## src/rtl/mem_stage_ctrl.sv

```systemverilog
// MEM-stage controller: issues data-memory requests from EX/MEM, stalls the front of
// the pipe until dhit, and produces the MEM/WB latch (result, bubble or halt marker).
//
// state  | meaning
// IDLE   | no outstanding data access
// ACCESS | request outstanding, waiting for dhit
// HALTED | halt retired; terminal until RST
module mem_stage_ctrl #(
   parameter int WORD_W = 32,
   parameter int SEL_W  = 5,
   parameter int CNT_W  = 32
) (
   input  logic              CLK,
   input  logic              RST,
   input  logic              exValid,
   input  logic [WORD_W-1:0] exinstr,
   input  logic [WORD_W-1:0] exOutput_Port,
   input  logic [WORD_W-1:0] exrdat2,
   input  logic [SEL_W-1:0]  exwsel,
   input  logic              exWEN,
   input  logic              exMemToReg,
   input  logic              exDRE,
   input  logic              exDWE,
   input  logic              exHALT,
   input  logic              exLUIflag,
   input  logic [WORD_W-1:0] exLUIdata,
   input  logic              dhit,
   input  logic [WORD_W-1:0] dmemload,
   output logic              dmemREN,
   output logic              dmemWEN,
   output logic [WORD_W-1:0] dmemaddr,
   output logic [WORD_W-1:0] dmemstore,
   output logic              memStall,
   output logic              wbMemToReg,
   output logic              wbWEN,
   output logic              wbLUIflag,
   output logic              wbHALT,
   output logic [SEL_W-1:0]  wbwsel,
   output logic [WORD_W-1:0] wbOutput_Port,
   output logic [WORD_W-1:0] wbdmemload,
   output logic [WORD_W-1:0] wbinstr,
   output logic [WORD_W-1:0] wbLUIdata,
   output logic [CNT_W-1:0]  stallCycles
);

   typedef enum logic [1:0] {IDLE, ACCESS, HALTED} stateT;

   stateT state;
   logic  running;
   logic  memOp;
   logic  isWrite;
   logic  isRead;
   logic  haltNow;
   logic  complete;

   // A store wins over a load when both enables are set.
   always_comb begin
      running  = (state != HALTED);
      memOp    = exValid & (exDRE | exDWE) & ~exHALT;
      isWrite  = memOp & exDWE;
      isRead   = memOp & exDRE & ~exDWE;
      haltNow  = running & exValid & exHALT;
      complete = running & ((exValid & ~memOp & ~exHALT) | (memOp & dhit));
   end

   assign dmemWEN   = ~RST & running & isWrite;
   assign dmemREN   = ~RST & running & isRead;
   assign dmemaddr  = exOutput_Port;
   assign dmemstore = exrdat2;
   assign memStall  = ~running | (memOp & ~dhit);

   always_ff @(posedge CLK) begin
      if (RST) begin
         state         <= IDLE;
         stallCycles   <= '0;
         wbMemToReg    <= 1'b0;
         wbWEN         <= 1'b0;
         wbLUIflag     <= 1'b0;
         wbHALT        <= 1'b0;
         wbwsel        <= '0;
         wbOutput_Port <= '0;
         wbdmemload    <= '0;
         wbinstr       <= '0;
         wbLUIdata     <= '0;
      end else begin
         if (memStall && !(&stallCycles))
            stallCycles <= stallCycles + CNT_W'(1);

         case (state)
            IDLE: begin
               if (haltNow)
                  state <= HALTED;
               else if (memOp && !dhit)
                  state <= ACCESS;
            end
            ACCESS: begin
               if (haltNow)
                  state <= HALTED;
               else if (dhit)
                  state <= IDLE;
            end
            default: state <= HALTED;
         endcase

         if (complete) begin
            wbMemToReg    <= exMemToReg;
            wbWEN         <= exWEN;
            wbLUIflag     <= exLUIflag;
            wbHALT        <= 1'b0;
            wbwsel        <= exwsel;
            wbOutput_Port <= exOutput_Port;
            wbdmemload    <= isRead ? dmemload : '0;
            wbinstr       <= exinstr;
            wbLUIdata     <= exLUIdata;
         end else begin
            // Bubble; a halt tags it with its instruction word, and wbHALT is sticky.
            wbMemToReg    <= 1'b0;
            wbWEN         <= 1'b0;
            wbLUIflag     <= 1'b0;
            wbHALT        <= haltNow | wbHALT;
            wbwsel        <= '0;
            wbOutput_Port <= '0;
            wbdmemload    <= '0;
            wbinstr       <= haltNow ? exinstr : '0;
            wbLUIdata     <= '0;
         end
      end
   end

endmodule

```

## config.mk

```make
export PLATFORM = asap7
export DESIGN_NAME = mem_stage_ctrl
export DESIGN_NICKNAME = d
export VERILOG_FILES = /design/src/rtl/mem_stage_ctrl.sv
export SDC_FILE = /design/constraint.sdc
export NUM_CORES = 1
export LEC_CHECK = 0
export BUFFER_PORTS_ARGS = -buffer_cell BUFx2_ASAP7_75t_R
export CAP_MARGIN = 20
export CORE_MARGIN = 1
export CORE_UTILIZATION = 42
export CORNER = WC
export CTS_CLUSTER_DIAMETER = 20
export DETAILED_ROUTE_END_ITERATION = 6
export GPL_TIMING_DRIVEN = 0
export PLACE_DENSITY = 0.86
export REMOVE_ABC_BUFFERS = 1
export SKIP_LAST_GASP = 1
export SLEW_MARGIN = 20
export SYNTH_ARGS = -nofsm -noshare
export SYNTH_HDL_FRONTEND = slang
export SYNTH_SLANG_ARGS = --single-unit
```

## constraint.sdc

```tcl
# times in ps, capacitances in fF
create_clock -name CLK -period 535 [get_ports CLK]
set_input_delay 133.75 -clock CLK [delete_from_list [all_inputs] [get_ports CLK]]
set_output_delay 133.75 -clock CLK [all_outputs]
set_load 2 [all_outputs]
```

After elaboration in Yosys (flattened, before gate mapping)
Index checks and enable logic that the tools add are counted.
{"block": "totals", "regBits": 171, "in_bits": 175, "out_inout_bits": 236, "word_cells": 60}
{"block": "classes", "addsub": 1, "eq_ne": 4, "mux": 7, "n_bitwise": 27, "reduce_logical": 10}
{"op": "two-way mux 32 bit", "count": 2}
{"op": "adder 32 x 1 -> 32 bit (second input constant)", "count": 1}
{"op": "AND reduction 32 bit", "count": 1}
{"op": "bitwise AND 1 bit", "count": 15}
{"op": "two-way mux 2 bit", "count": 4}
{"op": "inverter 1 bit", "count": 8}
{"op": "inequality test 3 bit (second input constant)", "count": 2}
{"op": "OR 1 bit", "count": 4}
{"op": "one-hot mux 2 bit (2 select lines)", "count": 1}
{"op": "OR reduction 2 bit", "count": 2}
{"op": "OR reduction 3 bit", "count": 1}
{"op": "equality test 2 x 1 -> 1 bit (second input constant)", "count": 1}
{"op": "logical AND 1 bit", "count": 2}
{"op": "logical NOT 1 bit", "count": 2}
{"op": "logical NOT 2 bit", "count": 1}
{"op": "inequality test 2 bit (second input constant)", "count": 1}
{"op": "AND reduction 2 bit", "count": 1}

Depth between registers and ports, before layout
Gate-level depths: netlist of run 1.
{"block": "depth", "ltp_word": 10, "depth_mapped": 7, "depth_no_buf": 6}

Worst setup path before layout of run 1
OpenSTA, ideal clock, no wires.
{"block": "synth_timing", "path_type": "in2out", "startpoint": "input RST", "endpoint": "output dmemWEN", "arrival_ps": 402.3, "required_time_ps": 401.2, "setup_slack_ps": -1.1, "stages": 6, "path_buffers": 3, "path_cell_list": "BUFx2 INVx1 AND3x1 BUFx2 BUFx2 AND2x2"}
{"block": "synth_between", "elab_chain_len": 3}
{"element": "start: declaration", "line_no": "14", "rtl": "input logic RST,"}
{"element": "inverter 1 bit", "line_no": "66", "rtl": "assign dmemWEN = ~RST & running & isWrite;"}
{"element": "bitwise AND 1 bit (2 in series)", "line_no": "66"}
{"element": "end: declaration", "line_no": "30", "rtl": "output logic dmemWEN,"}
Every way passes these cells.

Worst setup path after layout of run 1
{"block": "layout_timing", "startpoint": "register stallCycles[20]", "endpoint": "register stallCycles[1]"}
{"block": "layout_between", "elab_chain_len": 3}
{"element": "start: declaration", "line_no": "43", "rtl": "output logic [CNT_W-1:0] stallCycles"}
{"element": "start signal: assignment", "line_no": "87", "rtl": "stallCycles <= stallCycles + CNT_W'(1);"}
{"element": "AND reduction 32 bit", "line_no": "86", "rtl": "if (memStall && !(&stallCycles))"}
{"element": "logical NOT 1 bit", "line_no": "86"}
{"element": "logical AND 1 bit", "line_no": "86"}
Every way passes these cells.
A chain may end at the register's enable or synchronous reset.

==> metrics.md, run 1 <==
| Metric | Value |
|---|---|
| Run status | finished clean |
| Chip height | approximately 17 um |
| DP Wirelength | between 2000 and 2500 um |
| Area post-placement | about 120 um2 |
| Finished Cell Area | 125.4 um2 |
| Total track usage | about 10% |
| Clock insertion delay at the later pin of the skew report | 124 ps |
| Synthesis-to-finish area growth | 34.98% |
| Final number of setup-violating endpoints | 0 |
| Relative slew margins | 49.73% |
| Max-capacitance violation count | 0 |
| Part of the total power dissipated in combinational logic | 8.5% |
| Final RePlAce weighted congestion | between 0.5 and 0.6 |
| Library cells used by synthesis | 33 |
| Slowest-stage cell, CP | OR5x2_ASAP7_75t_R |
| Setup Total Neg Slack | 0 ps |
| Wire length per cell after detailed routing | approximately 2.1 um |
| Largest buffer count on any clock path | 2 |
| Unrepaired setup endpoints after global routing | true |
| CP Cell Sequence | OR4x2 > OR4x1 > OR5x2 > BUFx6f > AND3x1 > XNOR2x1 > AND2x2 |
| Shortest clock period the worst path allows after layout | 531.1 ps |
| Type of the worst min-delay path | input pin to register |
| Endpoint class of the critical path | register |
| Starting density of the core | about 43% |
| VDD IR max | 2.952 mV |
| Via count | a little under 7,000 |
| Pin count of the biggest net entering global routing | 33 |
| Number of hold violations in the final report | 0 |
| Syn Inst Count | 735 |
| Type of the setup path with the least slack | register to register |
| Total net switching power | 162.0 uW |
| Core box area | between 200 and 250 um2 |
| Final Skew | between 8 and 9 ps |
| Area of the mapped netlist | roughly 93 um2 |
| Die area | ~280 um2 |
| Port Buffers | ~350 |
| Delay of the slowest cell on the worst path | 113 ps |
| Residual DRC count | 0 |
| Sequential-to-total area share from yosys stat | between 50% and 60% |
| CTS tree | built |
| Clock Sinks | between 150 and 200 |
| Worst path required time | about 640 ps |
| Crit path max fanout | 8 |
| Highest attainable clock frequency | about 1900 MHz |
| Top FF cell, synth | DFFHQNx1_ASAP7_75t_R |
| Power consumption | around 620 uW |
| Inserted Clock Buffers | 17 |
| Final core utilization | 58.14% |
| Switching portion of total power | a little over a quarter |
| Via/cell ratio | 5.997 |
| Cell-internal power | 454.7 uW |
| Initial drt markers | 114 |
| Chip width | about 17 um |
| Startpoint kind of the worst setup timing path | register |
| Pwr per Cell Area | 4932 nW/um2 |
| Wire length of the first global-routing pass | approximately 3600 um |
| Number of filler instances in the final layout | 1,007 |
| Share of total power in sequential cells | between 40% and 50% |
| Synthesized area divided by synthesized cell count | 0.1264 um2 |
| Register bit count reported by yosys | 171 |
| Clock transition time at the flip-flop clock pins of the worst setup and hold paths | 29 ps |
| Slew Limit Fails | 0 |
| WP data arrival | between 600 and 700 ps |
| Total gr overflow | 0 |
| ANT nets after route | 0 |
| Final period utilization | 99.28% |
| Clock power frac | a little over two fifths |
| Diode count | 0 |
| Fraction of final layout cells with drive strength greater than 1 | between 50% and 60% |
| Ys async rst share | 0% |
| Clock root buffer | BUFx4_ASAP7_75t_R |
| Top Ports | approximately 410 |
| Number of warnings issued by yosys | 1 |
| Vias in the first global route | 6,786 |
| Static power due to leakage | between 1500 and 2000 nW |
| Nets@finish | 1,213 |
| Row Count | 54 |
| H-tree lvl count | 4 |
| Initial DRT Pass Iterations | 4 |
| Worst Tran Pin Value | about 160 ps |
| Final routed wirelength across all metal layers | 2486 um |
## logic make-up after synthesis
kind of cell / count (synthesis) / share of synthesized area (%)
XOR/XNOR: 9 / 1.632
AND/OR/NAND/NOR: 241 / 23.80
flip-flops: 171 / 53.66
buffers and inverters: 276 / 16.35
AO/OA/AOI/OAI: 38 / 4.550
## path summary, 6_finish.rpt
check / startpoint / end / slack, ps / cells past startpoint
worst max-delay path: stallCycles[20] / stallCycles[1] / 4 / 7
worst min-delay path: exLUIdata[15] / wbLUIdata[15] / 30 / 2
worst max register to register: stallCycles[20] / stallCycles[1] / 4 / 7
worst min register to register: stallCycles[31] / stallCycles[31] / 82 / 1
## registers in the layout, indices dropped and copies added (netlist names)
name           count
wbOutput_Port     32
wbLUIflag          1
wbMemToReg         1
wbLUIdata         32
wbinstr           32
wbWEN              1
wbHALT             1
state              2
wbwsel             5
stallCycles       32
wbdmemload        32
## area by class of cell
class	instances	area [um2]	area share [%]
clock buffers	17	3.368	2.685
clock inverters	15	4.082	3.255
inverters	178	7.815	6.231
multi-input cells	288	28.26	22.53
flip-flops and latches	171	49.86	39.76
well taps	108	3.149	2.511
repair buffers	382	28.88	23.03
## power by group through the flow
stage	registers (mW)	logic (mW)	clock network [mW]
final	0.307	0.0526	0.259
after global routing	0.307	0.0552	0.270
after CTS	0.307	0.0525	0.261
after detailed placement	0.318	0.0510	0
after global placement	0.318	0.0486	0
after floorplan	0.318	0.0187	0
## metrics by stage
stage	setup WS [ps]	hold WS, ps	std cells
after floorplan	-312.6	78.38	637
after global placement	-569.6	82.13	1091
final	3.873	29.78	1159
after CTS	1.419	26.67	1151
after detailed placement	-144.0	82.48	1110
after global routing	-7.405	22.92	1159
## placed cells by master, fill, tap and decap left out, types with 3 or more instances in the layout
master and n:
BUFx3_ASAP7_75t_R 4, CKINVDCx8_ASAP7_75t_R 4, AO21x1_ASAP7_75t_R 15, NOR3x1_ASAP7_75t_R 4, XNOR2x2_ASAP7_75t_R 4, OR2x2_ASAP7_75t_R 5
NOR2x1_ASAP7_75t_R 14, BUFx2_ASAP7_75t_R 359, INVx3_ASAP7_75t_R 3, BUFx10_ASAP7_75t_R 16, OR4x1_ASAP7_75t_R 7, DFFHQNx1_ASAP7_75t_R 171
OA211x2_ASAP7_75t_R 8, AND4x1_ASAP7_75t_R 4, AND2x2_ASAP7_75t_R 77, OR3x1_ASAP7_75t_R 9, AOI21x1_ASAP7_75t_R 3, NAND2x1_ASAP7_75t_R 8
OR5x1_ASAP7_75t_R 3, BUFx6f_ASAP7_75t_R 5, XNOR2x1_ASAP7_75t_R 5, BUFx4f_ASAP7_75t_R 14, OR4x2_ASAP7_75t_R 3, AND4x2_ASAP7_75t_R 3
OA21x2_ASAP7_75t_R 6, INVx1_ASAP7_75t_R 177, AND3x1_ASAP7_75t_R 90, CKINVDCx5p33_ASAP7_75t_R 3
## what timing repair did
action,4_1_cts,5_1_grt
setup endpoints to repair,38,13
pin swaps,2,4
resized for setup,7,3
hold endpoints to repair,0,0
hold buffers,0,0
setup buffers,9,8
## synth_stat cells, drive strengths merged (8+ instances only)
library cell	instances	share of area, %
OR3	9	0.85
OA211	8	1.0
OR4	10	1.1
AO21	15	1.4
NAND2	9	0.85
XNOR2	9	1.6
OR2	8	0.82
DFFHQN	171	54
AND3	93	8.8
NOR2	15	1.4
INV	178	8.4
AND2	79	7.5
BUF	98	8.0
## layer usage
layer / global-route usage, % / wire, um / vias up
M7: 0 / 0 / -
M6: 3.277 / 77 / 4
M5: 4.358 / 173 / 50
M4: 8.914 / 543 / 194
M3: 16.72 / 926 / 606
M2: 19.81 / 764 / 3348
M1: - / - / 2749
## critical path: cells and delay by family (launching register included)
family	cells	cell delay, ps
XOR/XNOR	1	20
buffers and inverters	1	46
flip-flops	1	94
AND/OR/NAND/NOR	5	347
Note: power is estimated with default switching activity, not from simulation.
==> run 2, diff against run 1 <==
Clock period 535 ps to 478 ps, I/O delays scaled along.
==> metrics.md, run 2 (synthesis gave the netlist of run 1 again) <==
| Metric | Value |
|---|---|
| Unrepaired setup endpoints after global routing | true |
| Vias in the first global route | 6,871 (+1.3%) |
| Max-capacitance violation count | 0 (unchanged) |
| Core box area | 215.7 um2 (unchanged) |
| Via count | 7,006 (+0.79%) |
| Chip height | 16.87 um (unchanged) |
| Run status | finished, violations left |
| DP Wirelength | 2072 um (unchanged) |
| Inserted Clock Buffers | 17 (unchanged) |
| Type of the worst min-delay path | input pin to register |
| Setup Total Neg Slack | -453.3 ps (-453.3 ps) |
| Synthesis-to-finish area growth | 36.70% |
| Slew Limit Fails | 0 (unchanged) |
| Number of buffers inserted by hold repair at cts | 0 (unchanged) |
| Clock transition time at the flip-flop clock pins of the worst setup and hold paths | 29 ps (about the same) |
| Die area | 284.7 um2 (unchanged) |
| Clock power frac | 41.8% (about the same) |
| WP data arrival | 386 ps (-247 ps) |
| Wire length per cell after detailed routing | 2.147 um (about the same) |
| Starting density of the core | 43.07% (unchanged) |
| Fraction of final layout cells with drive strength greater than 1 | 51.88% (+0.98 points) |
| Violated checks | negative setup slack |
| Total net switching power | 182.0 uW (+12%) |
| VDD IR max | 3.304 mV (+12%) |
| Initial drt markers | 120 (+5.3%) |
| Slack of the worst reg-to-reg path | -24 ps (-28 ps) |
| Final period utilization | 105.8% |
| Relative slew margins | 49.47% (-0.26 points) |
| Final Skew | 8.788 ps (+0.2808 ps) |
| Total track usage | 10.43% (+0.13 points) |
| Largest buffer count on any clock path | 2 (unchanged) |
| Pin count of the biggest net entering global routing | 33 (unchanged) |
| Final routed wirelength across all metal layers | 2516 um (+1.2%) |
| Top Ports | 411 (unchanged) |
| Post-route worst setup slack | -27.72 ps (-31.60 ps) |
| Wire length of the first global-routing pass | 3637 um (+1.3%) |
| Post-placement cell count | 1,110 (unchanged) |
| Shortest clock period the worst path allows after layout | around 510 ps |
| Smallest hold slack | 15.55 ps (-14.23 ps) |
| Via/cell ratio | 5.978 (-0.33%) |
| CTS tree | built |
| Clock Sinks | 171 (unchanged) |
| Most frequent cells in the layout | 366 x BUFx2_ASAP7_75t_R, 177 x INVx1_ASAP7_75t_R, 171 x DFFHQNx1_ASAP7_75t_R |
| Worst Tran Pin Value | 161.7 ps (+0.8356 ps) |
| Worst path required time | 359 ps (-278 ps) |
| H-tree lvl count | 4 (unchanged) |
| Diode count | 0 (unchanged) |
| Switching portion of total power | 26.25% (+0.053 points) |
| Endpoint class of the critical path | output port |
| Pwr per Cell Area | 5458 nW/um2 (+11%) |
| Clock root buffer | BUFx4_ASAP7_75t_R |
| Chip width | 16.87 um (unchanged) |
| Most common library cell in the layout ignoring fill and taps | BUFx2_ASAP7_75t_R |
| Highest attainable clock frequency | 1977 MHz |
| Static power due to leakage | 1814 nW (+2.5%) |
| Post-Layout Cell Count | 1,172 (+1.1%) |
| Number of hold violations in the final report | 0 (unchanged) |
| Crit path max fanout | 4 (-4) |
| Row Count | 54 (unchanged) |
| Final RePlAce weighted congestion | 0.5772 (unchanged) |
| Initial DRT Pass Iterations | 4 (unchanged) |
| Residual DRC count | 0 (unchanged) |
| Nets@finish | 1,226 (+1.1%) |
| Share of total power in sequential cells | 49.6% (about the same) |
| Startpoint kind of the worst setup timing path | register |
| Clock insertion delay at the later pin of the skew report | 124 ps (about the same) |
| Port Buffers | 346 (unchanged) |
| Part of the total power dissipated in combinational logic | 8.6% (about the same) |
| Final number of setup-violating endpoints | 37 (+37) |
| Type of the setup path with the least slack | register to output port |
| Total gr overflow | 0 (unchanged) |
| ANT nets after route | 0 (unchanged) |
| Cell-internal power | 509.5 uW (+12%) |
## run 2: cell types whose count changed in the layout (fill, tap and decap cells not counted), sizes merged
| cell | before | now |
|---|---|---|
| BUF | 399 | 412 |
## run 2: per-stage QoR
stage / instance area [um2] / worst slack, ps / power (mW) / util (%)
after floorplan: 85.51 / -355.3 / 0.3764 / -
after global placement: 113.9 / -612.4 / 0.4100 / 52.79
after detailed placement: 116.1 / -186.8 / 0.4129 / 53.84
after CTS: 126.6 / -37.04 / 0.6961 / 58.68
after global routing: 127.0 / -42.60 / 0.7093 / 58.88
final: 127.0 / -27.72 / 0.6933 / 58.88
## run 2: cell type report
cell class,instances,area [um2]
inverter,178,7.815
sequential,171,49.86
fill,995,88.70
timing repair buffer,395,30.15
clock inverter,15,4.082
tap,108,3.149
clock buffer,17,3.368
multi-input combinational,288,28.59
## run 2: worst paths after layout
check                        from               to  depth (start not counted)
setup reg to reg  stallCycles[24]   stallCycles[4]                          7
hold / removal      exLUIdata[15]    wbLUIdata[15]                          2
setup / recovery         state[1]          dmemREN                          6
hold reg to reg   stallCycles[31]  stallCycles[31]                          1
## run 2: routing by layer
layer / routed length, um / global-route usage (%) / share of wire [%]
M4: 545 / 8.955 / 22
M3: 940 / 17.00 / 37
M6: 75 / 3.277 / 3.0
M7: 0 / 0 / 0
M5: 173 / 4.358 / 6.9
M2: 780 / 20.10 / 31
## run 2: power by group through the flow
stage / sequential, mW / combinational, mW / clock (mW)
final: 0.344 / 0.0598 / 0.290
after global routing: 0.344 / 0.0628 / 0.303
after CTS: 0.344 / 0.0599 / 0.293
after detailed placement: 0.356 / 0.0569 / 0
after global placement: 0.356 / 0.0542 / 0
after floorplan: 0.356 / 0.0208 / 0
## run 2: what timing repair did
action                     in CTS  in global routing
setup buffers                  30                  4
pin swaps                      20                  5
gates resized for setup        24                  6
hold endpoints to repair        0                  0
setup endpoints to repair      57                 28
## run 2: worst max-delay path, stage by stage (launching register included)
cell                  delay (ps)
DFFHQNx1_ASAP7_75t_R          82
INVx1_ASAP7_75t_R             19
AND2x4_ASAP7_75t_R            33
NOR2x2_ASAP7_75t_R            17
AND3x4_ASAP7_75t_R            45
AND3x1_ASAP7_75t_R            37
BUFx3_ASAP7_75t_R             29
==> run 3, diff against run 2 <==
Settings changed: ABC_AREA set to 1, CORE_UTILIZATION 42 to 43, PLACE_DENSITY 0.86 to 0.85.
==> metrics.md, run 3 <==
| Metric | Value |
|---|---|
| Cell family with most CP delay | simple AND/OR/NAND/NOR gates |
| Inserted Clock Buffers | 17 (unchanged) |
| Register bit count reported by yosys | 171 (unchanged) |
| Area post-placement | 130.1 um2 (+12%) |
| Library cells used by synthesis | 24 (-27%) |
| Total track usage | 10.09% (-0.34 points) |
| Synthesized area divided by synthesized cell count | 0.1203 um2 (-4.8%) |
| Chip height | 17.64 um (+4.5%) |
| DP Wirelength | 2212 um (+6.8%) |
| Top Ports | 411 (unchanged) |
| Final period utilization | 104.1% (-1.7 points) |
| Top FF cell, synth | DFFHQNx1_ASAP7_75t_R |
| Number of buffers inserted by hold repair at cts | 0 (unchanged) |
| Post-route worst setup slack | -19.38 ps (+8.349 ps) |
| Initial drt markers | 124 (+3.3%) |
| Die area | 311.0 um2 (+9.2%) |
| Core box area | 240.2 um2 (+11%) |
| Number of warnings issued by yosys | 1 (unchanged) |
| Leading cell types by total area after synthesis | DFFHQNx1_ASAP7_75t_R 47%, NOR2x1_ASAP7_75t_R 8.5%, INVx1_ASAP7_75t_R 7.9% |
| Nets@finish | 1,360 (+11%) |
| Setup slack at placement | -183.0 ps (+3.762 ps) |
| Area of the mapped netlist | 105.1 um2 (+13%) |
| Via/cell ratio | 5.851 (-2.1%) |
| Clock Sinks | 171 (unchanged) |
| Highest attainable clock frequency | 2011 MHz (+1.7%) |
| Ys async rst share | 0% (unchanged) |
| Worst path required time | 359 ps (about the same) |
| Delay of the slowest cell on the worst path | 81 ps (about the same) |
| Unrepaired setup endpoints after global routing | true |
| Number of hold violations in the final report | 0 (unchanged) |
| Post-placement cell count | 1,262 (+14%) |
| Row Count | 57 (+5.6%) |
| Type of the setup path with the least slack | register to output port |
| Chip width | 17.64 um (+4.5%) |
| Wire length per cell after detailed routing | 2.027 um (-5.6%) |
| Crit path max fanout | 3 (-1) |
| Power consumption | 737.8 uW (+6.4%) |
| Slew Limit Fails | 0 (unchanged) |
| Finished Cell Area | 139.6 um2 (+9.9%) |
| Largest buffer count on any clock path | 2 (unchanged) |
| WP data arrival | 378 ps (-8 ps) |
| Type of the worst min-delay path | input pin to register |
| Fraction of final layout cells with drive strength greater than 1 | 44.82% (-7.1 points) |
| Slowest-stage cell, CP | DFFHQNx1_ASAP7_75t_R |
| Syn Inst Count | 874 (+19%) |
| Initial DRT Pass Iterations | 4 (unchanged) |
| VDD IR max | 2.960 mV (-10%) |
| Number of filler instances in the final layout | 1,202 (+21%) |
| Diode count | 0 (unchanged) |
| ANT nets after route | 0 (unchanged) |
| Static power due to leakage | 1874 nW (+3.3%) |
| Smallest hold slack | 16.12 ps (+0.5749 ps) |
| Final RePlAce weighted congestion | 0.5555 (-3.8%) |
| Routed M2 length | 822 um (+5.4%) |
| Number of buffers and inverters on the critical path | 2 (unchanged) |
| Starting density of the core | 43.77% (+0.70 points) |
| Share of the synthesized area in the top cell type | 47.43% (-6.2 points) |
| Total gr overflow | 0 (unchanged) |
| Final core utilization | 58.12% (-0.76 points) |
| Residual DRC count | 0 (unchanged) |
| Clock insertion delay at the later pin of the skew report | 125 ps (about the same) |
| Sequential-to-total area share from yosys stat | 47.43% (-6.2 points) |
| Startpoint kind of the worst setup timing path | register |
| Pin count of the biggest net entering global routing | 32 (-3.0%) |
| Violated checks | negative setup slack |
| Post-Layout Cell Count | 1,312 (+12%) |
| Via count | 7,676 (+9.6%) |
| Final Skew | 9.330 ps (+0.5418 ps) |
| Synth cell count leaders | 189 x INVx1_ASAP7_75t_R, 171 x DFFHQNx1_ASAP7_75t_R, 102 x NOR2x1_ASAP7_75t_R |
| Shortest clock period the worst path allows after layout | 497.4 ps (-8.349 ps) |
| Synthesis-to-finish area growth | 32.77% |
| Pwr per Cell Area | 5285 nW/um2 (-3.2%) |
| Wire length of the first global-routing pass | 3878 um (+6.6%) |
| Max-capacitance violation count | 0 (unchanged) |
| Most repeated cell in the gate-level netlist after synthesis | INVx1_ASAP7_75t_R |
| Final number of setup-violating endpoints | 3 (-92%) |
| Sum of M4 wire segment lengths after detailed routing | 444 um (-19%) |
| Clock transition time at the flip-flop clock pins of the worst setup and hold paths | 29 ps (about the same) |
| CP Cell Sequence | INVx1 > NAND2x1 > AND2x2 > AND4x2 > BUFx6f |
| Relative slew margins | 59.11% (+9.6 points) |
| Setup Total Neg Slack | -48.46 ps (+404.8 ps) |
| Vias in the first global route | 7,493 (+9.1%) |
| WL M3 | 1164 um (+24%) |
| Most frequent cells in the layout | 365 x BUFx2_ASAP7_75t_R, 187 x INVx1_ASAP7_75t_R, 171 x DFFHQNx1_ASAP7_75t_R |
| Final routed wirelength across all metal layers | 2659 um (+5.7%) |
| Endpoint class of the critical path | output port |
| H-tree lvl count | 4 (unchanged) |
| Run status | finished, violations left |
| Worst Tran Pin Value | 130.9 ps (-30.83 ps) |
| Clock root buffer | BUFx4_ASAP7_75t_R |
| Most common library cell in the layout ignoring fill and taps | BUFx2_ASAP7_75t_R |
| Library cell occupying the most area in the post-synthesis netlist | DFFHQNx1_ASAP7_75t_R |
| Port Buffers | 346 (unchanged) |
| CTS tree | built |
==> run 3: kinds of logic (layout without fill, tap and decap cells) <==
kind of cell	after synthesis	count (layout)	share of synthesized area, %
XOR/XNOR	2	2	0.3051
AND/OR/NAND/NOR	341	342	29.79
AO/OA/AOI/OAI	74	74	7.766
flip-flops	171	171	47.43
buffers and inverters	286	609	14.71
==> run 3: what timing repair did <==
action,CTS,global route
gates resized for setup,14,3
gates cloned,1,0
setup buffers,16,8
setup endpoints to repair,52,26
pin swaps,3,2
==> run 3: layout make-up <==
class	count	area (um2)	share of cell area (%)
Sequential cell	171	49.86	35.72
Multi-Input combinational cell	418	40.08	28.71
Timing Repair Buffer	386	29.85	21.38
Inverter	191	8.486	6.079
Clock buffer	19	4.010	2.872
Clock inverter	13	3.980	2.851
Tap cell	114	3.324	2.381
==> run 3: report_power, final <==
group / internal (mW) / switching, mW / total (mW) / leakage [nW]
registers: 0.343 / 0.00303 / 0.346 / 438
clock network: 0.159 / 0.155 / 0.315 / 117
logic: 0.0375 / 0.0378 / 0.0766 / 1320
==> run 3: worst paths after layout <==
kind / from / end / slack, ps / cells past startpoint
setup / recovery: state[1] / dmemREN / -19 / 5
hold / removal: dmemload[17] / wbdmemload[17] / 16 / 2
setup reg to reg: stallCycles[1] / stallCycles[17] / 20 / 9
hold reg to reg: stallCycles[2] / stallCycles[2] / 87 / 1
==> run 3: routing by layer <==
metal | track usage (%) | vias to the layer above | share of wire [%]
M1 | - | 3106 | -
M2 | 18.50 | 3734 | 31
M3 | 19.89 | 586 | 44
M4 | 6.021 | 196 | 17
M5 | 3.717 | 48 | 6.0
M6 | 2.577 | 6 | 2.6
M7 | 0 | - | 0
